--- config.mk ---
export PLATFORM = ihp-sg13g2
export DESIGN_NAME = query_bank_loader
export DESIGN_NICKNAME = d
export VERILOG_FILES = /design/src/rtl/query_bank_loader_pkg.sv /design/src/rtl/query_bank_reg.sv /design/src/rtl/query_bank_loader.sv
export SDC_FILE = /design/constraint.sdc
export NUM_CORES = 1
export LEC_CHECK = 0
export BUFFER_PORTS_ARGS = -buffer_cell sg13g2_buf_2
export CORE_UTILIZATION = 40
export CTS_BUF_LIST = sg13g2_buf_4
export CTS_CLUSTER_SIZE = 6
export DETAILED_ROUTE_END_ITERATION = 6
export PLACE_DENSITY = 0.72
export SLEW_MARGIN = 20
export SYNTH_ARGS = -nofsm -noshare
export SYNTH_HDL_FRONTEND = slang
export SYNTH_HIERARCHICAL = 1
export SYNTH_SLANG_ARGS = --single-unit
--- constraint.sdc ---
create_clock -name clk -period 1.4 [get_ports clk]
set_clock_uncertainty 0.05 [all_clocks]
set_input_delay 0.42 -clock clk [delete_from_list [all_inputs] [get_ports clk]]
set_output_delay 0.42 -clock clk [all_outputs]
set_load 0.05 [all_outputs]
--- src/rtl/query_bank_loader_pkg.sv ---
// Shared parameter header for the query staging path: PE array geometry and
// the 2-bit base encoding produced by the query parser.
package query_bank_loader_pkg;

  localparam int PE_NUM     = 64;
  localparam int PE_NUM_BIT = 6;
  localparam int BASE_W     = 2;

  typedef enum logic [BASE_W-1:0] {
    BASE_A = 2'd0,
    BASE_C = 2'd1,
    BASE_G = 2'd2,
    BASE_T = 2'd3
  } base_t;

endpackage

--- src/rtl/query_bank_reg.sv ---
// PE_NUM x 2-bit register file with a one-hot write port and a per-slot valid
// mask; a write to a slot wins over a simultaneous mask clear.
module query_bank_reg
  import query_bank_loader_pkg::*;
#(
  parameter int SLOTS = PE_NUM
) (
  input  logic                      clk,
  input  logic                      rst_n,
  input  logic [SLOTS-1:0]          wr_en,
  input  logic [BASE_W-1:0]         wr_data,
  input  logic                      clr,
  output logic [BASE_W*SLOTS-1:0]   data,
  output logic [SLOTS-1:0]          mask
);

  // Data is never cleared by clr; only the mask is, so stale bases remain.
  always_ff @(posedge clk or negedge rst_n) begin
    if (!rst_n) begin
      data <= '0;
      mask <= '0;
    end else begin
      for (int k = 0; k < SLOTS; k++) begin
        if (wr_en[k]) begin
          data[k*BASE_W +: BASE_W] <= wr_data;
          mask[k]                  <= 1'b1;
        end else if (clr) begin
          mask[k] <= 1'b0;
        end
      end
    end
  end

endmodule

--- src/rtl/query_bank_loader.sv ---
// Double-buffered query staging: collects parser bases into a shadow bank and
// commits whole segments to the PE array, stalling the parser when both are full.
module query_bank_loader #(
  parameter int PE_NUM     = query_bank_loader_pkg::PE_NUM,
  parameter int PE_NUM_BIT = query_bank_loader_pkg::PE_NUM_BIT
) (
  input  logic                                          clk,
  input  logic                                          rst_n,
  input  logic [query_bank_loader_pkg::BASE_W-1:0]      q_i,
  input  logic [PE_NUM-1:0]                             pe_valid_i,
  input  logic                                          pouring_i,
  input  logic                                          pouring_last_i,
  input  logic                                          parser_busy_i,
  input  logic                                          seg_done_i,
  output logic                                          buffer_full_o,
  output logic [query_bank_loader_pkg::BASE_W*PE_NUM-1:0] q_bank_o,
  output logic [PE_NUM-1:0]                             pe_en_o,
  output logic                                          seg_load_o,
  output logic                                          seg_last_o,
  output logic                                          overflow_o
);

  import query_bank_loader_pkg::*;

  if ((1 << PE_NUM_BIT) != PE_NUM) begin : g_bad_pe_num
    $error("query_bank_loader: PE_NUM must equal 2**PE_NUM_BIT");
  end

  typedef enum logic {
    FILL = 1'b0,
    HOLD = 1'b1
  } state_t;

  state_t                     state, state_nxt;
  logic                       commit;
  logic                       act_busy;
  logic                       last_pend;
  logic                       last_now;
  logic                       seg_end;
  logic                       has_data;
  logic                       act_free;
  logic [PE_NUM-1:0]          wr_en;
  logic [PE_NUM-1:0]          sh_mask;
  logic [BASE_W*PE_NUM-1:0]   sh_q;

  assign seg_end  = pouring_last_i & ~pouring_i;
  assign has_data = |sh_mask;
  assign act_free = ~act_busy | seg_done_i;
  assign wr_en    = (state == FILL) ? pe_valid_i : '0;
  // The final-segment flag must be usable on the very edge that sees seg_end.
  assign last_now = (state == FILL && seg_end) ? ~parser_busy_i : last_pend;

  query_bank_reg #(
    .SLOTS (PE_NUM)
  ) u_shadow (
    .clk     (clk),
    .rst_n   (rst_n),
    .wr_en   (wr_en),
    .wr_data (q_i),
    .clr     (commit),
    .data    (sh_q),
    .mask    (sh_mask)
  );

  always_ff @(posedge clk or negedge rst_n) begin
    if (!rst_n) begin
      state <= FILL;
    end else begin
      state <= state_nxt;
    end
  end

  always_comb begin
    state_nxt = state;
    commit    = 1'b0;
    case (state)
      FILL: begin
        if (seg_end && has_data) begin
          if (act_free) begin
            commit = 1'b1;
          end else begin
            state_nxt = HOLD;
          end
        end
      end
      HOLD: begin
        if (act_free) begin
          commit    = 1'b1;
          state_nxt = FILL;
        end
      end
      default: state_nxt = FILL;
    endcase
  end

  always_ff @(posedge clk or negedge rst_n) begin
    if (!rst_n) begin
      last_pend <= 1'b0;
    end else if (state == FILL && seg_end && has_data) begin
      last_pend <= ~parser_busy_i;
    end
  end

  // A commit re-arms act_busy even when seg_done_i frees the previous bank.
  always_ff @(posedge clk or negedge rst_n) begin
    if (!rst_n) begin
      act_busy      <= 1'b0;
      q_bank_o      <= '0;
      pe_en_o       <= '0;
      seg_load_o    <= 1'b0;
      seg_last_o    <= 1'b0;
      buffer_full_o <= 1'b0;
      overflow_o    <= 1'b0;
    end else begin
      seg_load_o    <= commit;
      buffer_full_o <= (state_nxt == HOLD);
      if (commit) begin
        act_busy   <= 1'b1;
        q_bank_o   <= sh_q;
        pe_en_o    <= sh_mask;
        seg_last_o <= last_now;
      end else if (seg_done_i) begin
        act_busy <= 1'b0;
      end
      if (state == HOLD && |pe_valid_i) begin
        overflow_o <= 1'b1;
      end
    end
  end

endmodule

Word level (Yosys, flattened, before mapping)
Cells that the tools add are included.

Muxes and demuxes: 75. Bitwise operators: 6. Reduce and logical (&&, ||, !) cells: 71.

Operators by type and width (count): 2-bit nonzero test (65); 64-bit OR reduction (2); 1-bit 2-to-1 mux (72); 64-bit 2-to-1 mux (1); 1-bit logical AND (4); 1-bit NOT (4); 1-bit case mux with 2 select lines (2); 1-bit AND (1); 1-bit bitwise OR (1).

Bits in registers: 390. Input bits: 72. Logic and storage cells: 288. Output and inout port bits: 196.

Depth between registers and ports, before layout
Gate-level depths: netlist of run 1.

Depth after elaboration: 7. Depth in mapped cells: 10. Mapped depth without buffers: 7.

Modules after synthesis
The synthesis of run 1 kept the hierarchy.

Modules (own cells, without submodules): query_bank_loader (instances 1, cells each 1673, sequential area each 9699.8 sq um, area an instance 27216.0 sq um); query_bank_reg (instances 1, cells each 405, sequential area each 9405.8 sq um, area an instance 13343.1 sq um).

Worst setup path after synthesis of run 1
Ideal clock, no wire load.

Kind: input to register. Start: in pouring_i. End: reg u_shadow.mask[10]. Arrival time: 1.283 ns. Setup slack: -0.052 ns. Path buffers: 3. Cell stages on the path: 9. Setup time: 0.119 ns. Data required time: 1.231 ns. Path through: nor2_1 -> and2_1 -> buf_2 -> buf_2 -> a21oi_2 -> nor2_1 -> inv_4 -> buf_8 -> a21o_1.

Cells in the longest elaborated chain, start to end: 6.

Ends and longest elaborated chain: start, declared (RTL line query_bank_loader.sv:11) `input logic pouring_i,`; 1-bit NOT (RTL line query_bank_loader.sv:46) `assign seg_end = pouring_last_i & ~pouring_i;`; 1-bit AND (RTL line query_bank_loader.sv:46); 1-bit logical AND (RTL line query_bank_loader.sv:78) `if (seg_end && has_data) begin`; 1-bit 2-to-1 mux (RTL line query_bank_loader.sv:78); 1-bit case mux with 2 select lines (RTL line query_bank_loader.sv:76) `case (state)`; via commit (RTL line query_bank_loader.sv:35) `logic commit;`; 2-bit nonzero test (no source line); end signal, assigned (RTL line query_bank_reg.sv:21) `mask <= '0;`; end signal, assigned by index (RTL line query_bank_reg.sv:26) `mask[k] <= 1'b1;`; end signal, assigned by index (RTL line query_bank_reg.sv:28) `mask[k] <= 1'b0;`; end, declared (RTL line query_bank_reg.sv:14) `output logic [SLOTS-1:0] mask`.

The timed path passes the listed nets, and every way through them passes these cells. A chain may end at the register's enable or synchronous reset.

Worst setup path after layout of run 1
Start: reg u_shadow.mask[24]. End: reg q_bank_o[7] in the netlist's numbering.

Cells in the longest elaborated chain, start to end: 4.

Ends and longest elaborated chain: 64-bit OR reduction (RTL line query_bank_loader.sv:47) `assign has_data = |sh_mask;`; 1-bit logical AND (RTL line query_bank_loader.sv:78); 1-bit 2-to-1 mux (RTL line query_bank_loader.sv:78); 1-bit case mux with 2 select lines (RTL line query_bank_loader.sv:76); end signal, assigned (RTL line query_bank_loader.sv:119) `q_bank_o <= sh_q;`; end, declared (RTL line query_bank_loader.sv:16) `output logic [query_bank_loader_pkg::BASE_W*PE_NUM-1:0] q_bank_o,`.

Every way passes these cells.

==> results of run 1 <==
[layout by cell type, fill, tap and decap left out, types with 3 or more instances in the layout]
cell type,instances
buf_1,401
buf_8,320
nor2b_1,255
dfrbpq_2,203
and3_1,192
a221oi_1,192
dfrbpq_1,187
buf_2,176
nand2_2,170
buf_4,152
nand3_1,129
and4_1,128
nand3b_1,128
mux2_1,121
buf_16,68
a21o_1,65
inv_1,27
nand2_1,26
nor4_2,18
nor4_1,15
nand4_1,10
mux2_2,8
inv_2,5
nor2b_2,3
[cells in the mapped netlist, types with 9 or more instances]
cell / instances / area, sq um
nand3_1: 129 / 1170
buf_8: 9 / 212
nand2_2: 110 / 1200
buf_2: 40 / 363
nand4_1: 10 / 109
a221oi_1: 192 / 2790
dfrbpq_1: 390 / 19100
nor2b_1: 258 / 2340
nor4_2: 15 / 327
nand3b_1: 128 / 1630
a21o_1: 65 / 826
buf_16: 42 / 1910
nor4_1: 18 / 196
buf_4: 13 / 189
mux2_1: 121 / 2200
buf_1: 113 / 820
and3_1: 192 / 2440
and4_1: 128 / 1860
nand2_1: 86 / 624
[routing by layer]
layer / vias to the layer above / wire length, microns / GRT usage / share of wire
Metal1: 9956 / - / - / -
Metal5: - / 187 / 0.000244 / 0.0017
Metal2: 9848 / 52100 / 0.247 / 0.47
Metal3: 887 / 53000 / 0.193 / 0.48
Metal4: 18 / 4970 / 0.00310 / 0.045
[worst min-delay path: cells and delay by family]
kind / cells / cell delay [ps]
mux: 1 / 120
buf+inv: 2 / 100
[metrics by stage]
stage               cells  setup slack (ps)
finish               3011              -327
CTS                  2919              -307
detailed placement   2767              -610
global placement     2763              -602
floorplan            2078             -20.5
global route         3011              -416
[worst paths after layout]
| path | endpoint | depth (start not counted) |
|---|---|---|
| worst max register to register | q_bank_o[7] | 9 |
| worst min-delay path | last_pend | 3 |
| max in group asynchronous | pe_en_o[2] | 5 |
| worst min register to register | u_shadow/data[111] | 1 |
| min in group asynchronous | q_bank_o[61] | 3 |
| worst max-delay path | q_bank_o[7] | 9 |
[cells by family (layout without fill, tap and decap cells)]
kind of cell / Yosys count / in the layout
compound gates: 259 / 259
buf+inv: 219 / 1152
flops: 390 / 390
mux: 129 / 129
simple gates: 1081 / 1081
[registers in the layout, summed over array words and instances, names as in the netlist]
name           count
act_busy           1
buffer_full_o      1
last_pend          1
overflow_o         1
pe_en_o           64
q_bank_o         128
seg_last_o         1
seg_load_o         1
u_shadow/data    128
u_shadow/mask     64
[final cells by class]
class	count	area share
multi-input cells	1469	0.330
inverters	2	0.000427
clock buffers	97	0.0255
clock inverters	33	0.00361
flip-flops and latches	390	0.352
repair buffers	1020	0.288
[what timing repair did]
| item | CTS | global route |
|---|---|---|
| cloned | 0 | 0 |
| setup buffers | 23 | 105 |
| resized for setup | 294 | 547 |
| endpoints found under the setup margin | 361 | 467 |
| pin swaps | 64 | 107 |
[power by group]
group	internal, uW	switching (uW)	total [uW]
clock network	2620	2980	5600
registers	18100	1590	19700
logic	6300	6350	12600
==> results.md, run 1 <==
* PD cells at 686 nW/um^2
* Largest family of logic cells by synthesized area: simple AND/OR/NAND/NOR gates
* Synthesis-stage register bit count at 390
* Cell area after layout at 55300 sq um
* Crit path largest cell delay at 280 ps
* Pre-antenna DRT Iters at 5
* # rows at 83
* RSZ-0062 raised after global routing: true
* Mean Syn Cell Area at 19.5 sq um
* Final worst path period need at 1730 ps
* Setup CP Type: flip-flop to flip-flop
* Fraction of layout cells with a size suffix above 1 at 0.375
* Max cap viols at 0
* Compound-Gate Fraction of Synth Area at 0.0897
* Worst-margin pin slew at 464 ps
* Area after DPL at 47000 sq um
* VDD IR max at 0.00999 V
* Startpoint Class: flip-flop
* Critical R2R Launch: u_shadow/mask[24]
* Worst-Skew Late Latency at 530 ps
* Initial antenna violation count at 0
* CTS tree: built
* Core ar. at 99700 sq um
* Post-CTS Hold Buffers at 0
* Clock transition at path regs at 50 ps
* Syn. warnings at 4
* CP Capture Type: flip-flop
* Port Buf Inserts at 267
* Crit path launch: u_shadow/mask[24]
* Die Wd at 353 microns
* First-pass GRT wire length at 160 mm
* N_diodes at 0
* Register area at 19500 sq um
* # clock sinks at 390
* Initial DRC count at 1376
* Final Hold Viols at 0
* DR vias/cell at 6.88
* Root Driver: buf_4
* # fillers at 5032
* Ports at 268
* DP Wirelength at 84.6 mm
* Power Total at 37900 uW
* Crit-path leading delay family: simple AND/OR/NAND/NOR gates
* Final WS setup at -327 ps
* Initial core utilization at 0.407
* RePlAce Congestion at 0.564
* Antenna-violating nets left at 0
* Area growth, synth to finish at 36.2%
* Clock buffer count from CTS at 89
* Die area at 125000 sq um
* Failing checks: max-fanout violations, negative setup slack
* Instance count of the mapped netlist at 2078
* Max transition margin at 0.815
* Hold Crit Class: input port to flip-flop
* Worst-case clock buffer depth at 3
* N_taps at 0
* Ys flop type: dfrbpq_1
* Post-Route WL at 110 mm
* Grt total ovfl at 0
* Crit path DAT at 2060 ps
* Hold Crit Start: parser_busy_i
* Xor/xnor share of the synthesized area at 0
* LEAKAGE at 3.35 uW
* Buf+Inv Stages, Crit Path at 4
* Die Ht at 353 microns
* Fin crit share at 1.23
* Vias in the first global route at 20729
* Remaining DRCs at 0
* Largest fanout on the critical path at 8
* Max-fanout violation count at 1
* Multiplexer share of the synthesized area at 0.0581
* Drt wl/cell at 36.6 microns
* Largest net degree at the start of global routing at 17
* Synth Net Count at 2150
* Via count at 20709
* Unique cell type count in the Yosys netlist at 28
* Crit path cell chain: nor4_2 > nand4_1 > or4_1 > buf_2 > buf_8 > buf_16 > buf_16 > and4_1 > nand3b_1
* Hold slack at 89.1 ps
* Outcome: finished, violations left
* Most used cell, CP: buf_16
* Simple-gate share of the synthesized area at 0.295
* Final core utilization at 0.554
* Fmax at 579 MHz
* Synthesized area at 40600 sq um
* GRT Total Usage at 0.110
* Area of the multi-input gates at 18200 sq um
* Sequential fraction of the synthesis area at 0.471
* Crit-path slowest cell: or4_1
* Final setup fails at 260
* H-tree levels at 4
* Final Max Slew Viols at 0
* Setup TNS at -66960 ps
* Worst R2R Setup Slack at -330 ps
* Crit path required time at 1730 ps
* Final net count at 3044
Power figures use the tool's default switching activity.
==> inputs of run 2 (changes only) <==
--- a/config.mk
+++ b/config.mk
@@ -6,11 +6,11 @@
 export NUM_CORES = 1
 export LEC_CHECK = 0
 export BUFFER_PORTS_ARGS = -buffer_cell sg13g2_buf_2
-export CORE_UTILIZATION = 40
+export CORE_UTILIZATION = 50
 export CTS_BUF_LIST = sg13g2_buf_4
 export CTS_CLUSTER_SIZE = 6
 export DETAILED_ROUTE_END_ITERATION = 6
-export PLACE_DENSITY = 0.72
+export PLACE_DENSITY = 0.85
 export SLEW_MARGIN = 20
 export SYNTH_ARGS = -nofsm -noshare
 export SYNTH_HDL_FRONTEND = slang
==> run 2 against run 1 <==
  * The flow still finishes with violations (max-fanout violations, negative setup slack)
  * First-iteration DRC count is 48% higher
  * Wire length is 2.1% lower
  * Combinational power shrank 17%
  * Core utilization up 9.1 points
  * Critical path depth increased by 1
  * Sequential share of layout area grew 2.1 points
  * Global-route usage rose by 2.2 points
  * Largest power group unchanged
  * Sequential cell count stayed put
  * Clock-buffer cell count did not move
  * Register-to-register slack better by 40 ps
  * Maximum frequency increased by 2.1%
==> results.md, run 2 (same netlist as run 1, synthesis figures left out) <==
* Root Driver: buf_4
* Cell area after layout at 51300 sq um
* Port Buf Inserts at 267
* RePlAce Congestion at 0.528
* WHS Path Cells at 3
* Clock transition at path regs at 50 ps
* Initial core utilization at 0.510
* PD cells at 686 nW/um^2
* Antenna-violating nets left at 0
* First-pass GRT wire length at 158 mm
* Die Wd at 320 microns
* Most common cell after layout, fill and taps aside: dfrbpq_1
* Via count at 21367
* Hold slack at 146 ps
* Area after DPL at 46600 sq um
* LEAKAGE at 2.26 uW
* Setup CP Type: flip-flop to flip-flop
* Worst-margin pin slew at 375 ps
* Worst-Skew Late Latency at 470 ps
* Failing checks: max-fanout violations, negative setup slack
* GRT Total Usage at 0.132
* Dpl cells at 2733
* Die Ht at 320 microns
* Area of the multi-input gates at 18200 sq um
* N_diodes at 0
* CP Capture Type: flip-flop
* # clock sinks at 390
* Grt total ovfl at 0
* N_taps at 0
* Final net count at 2934
* # fillers at 3539
* Fraction of layout cells with a size suffix above 1 at 0.324
* Area growth, synth to finish at 26.4%
* DP Wirelength at 81.6 mm
* H-tree levels at 4
* Core ar. at 79500 sq um
* Outcome: finished, violations left
* Largest fanout on the critical path at 8
* Hold Crit Class: input port to flip-flop
* Post-Route WL at 108 mm
* Fin cells at 2903
* Ports at 268
* Largest net degree at the start of global routing at 17
* Most frequent cells in the layout: 357 x dfrbpq_1, 306 x buf_1, 279 x buf_2
* Max-fanout violation count at 1
* RSZ-0062 raised after global routing: true
* Worst r2r path cells at 10
* Max cap viols at 0
* Crit path required time at 1670 ps
* DR vias/cell at 7.36
* Max transition margin at 0.851
* Post-CTS Hold Buffers at 0
* Setup TNS at -60250 ps
* Final core utilization at 0.645
* Worst-case clock buffer depth at 3
* Final Hold Viols at 0
* Die area at 102000 sq um
* Final setup fails at 259
* Final WS setup at -292 ps
* Drt wl/cell at 37.2 microns
* Register area at 19200 sq um
* Final worst path period need at 1690 ps
* Initial DRC count at 2040
* Largest regs: q_bank_o x128, u_shadow/data x128
* Initial antenna violation count at 0
* Fin crit share at 1.21
* Remaining DRCs at 0
* # rows at 74
* Startpoint Class: flip-flop
* VDD IR max at 0.0138 V
* CTS tree: built
* Vias in the first global route at 20477
* Pre-antenna DRT Iters at 5
* Final Max Slew Viols at 0
* Fmax at 591 MHz
* Clock buffer count from CTS at 89
* Crit path DAT at 1960 ps
[run 2: cell types whose count changed in the layout (fill, tap and decap cells not counted), moves of 21 or more]
cell / before / now
buf_1: 401 / 306
buf_16: 68 / 47
buf_2: 176 / 279
buf_4: 152 / 226
buf_8: 320 / 149
dfrbpq_1: 187 / 357
dfrbpq_2: 203 / 33
[run 2: final cells by class]
| class | instances | area share |
|---|---|---|
| repair buffers | 910 | 0.239 |
| clock inverters | 35 | 0.00407 |
| clock buffers | 97 | 0.0275 |
| inverters | 2 | 0.000319 |
| multi-input cells | 1469 | 0.355 |
| flip-flops and latches | 390 | 0.374 |
[run 2: final timing paths]
| check | startpoint | end | slack (ps) |
|---|---|---|---|
| setup / recovery | u_shadow/mask[50] | q_bank_o[31] | -290 |
| hold / removal | parser_busy_i | last_pend | 150 |
| setup reg to reg | u_shadow/mask[50] | q_bank_o[31] | -290 |
| hold reg to reg | overflow_o | overflow_o | 240 |
| max in group asynchronous | rst_n | q_bank_o[90] | 630 |
| min in group asynchronous | rst_n | u_shadow/data[106] | 200 |
[run 2: repair_timing]
item | 4_1_cts | 5_1_grt
pin swaps | 60 | 9
setup buffers | 29 | 13
gates cloned | 0 | 0
endpoints found under the setup margin | 262 | 356
gates resized for setup | 147 | 197
[run 2: stage by stage]
step                      power, uW  setup WS [ps]
after floorplan               25000          -20.5
after global placement        28400           -476
after detailed placement      28800           -719
after CTS                     34200           -250
after global routing          36400           -350
final                         35200           -292
[run 2: worst max-delay path: stages (launching register included)]
cell and delay (ps):
dfrbpq_1 200, nor4_2 240, nand4_1 150, buf_2 120, or4_1 220, buf_4 100
buf_2 90, buf_8 90, buf_8 90, and4_1 90, nand3b_1 130
[run 2: power by group]
group / internal [uW] / switching (uW)
registers: 17800 / 1460
logic: 4300 / 6100
clock network: 2630 / 2930
total: 24700 / 10500
[run 2: layer usage]
| layer | vias up | wire length [microns] | track usage |
|---|---|---|---|
| Metal1 | 9700 | - | - |
| Metal2 | 10258 | 52700 | 0.335 |
| Metal3 | 1393 | 44200 | 0.192 |
| Metal4 | 16 | 11000 | 0.0174 |
| Metal5 | - | 96 | 0 |
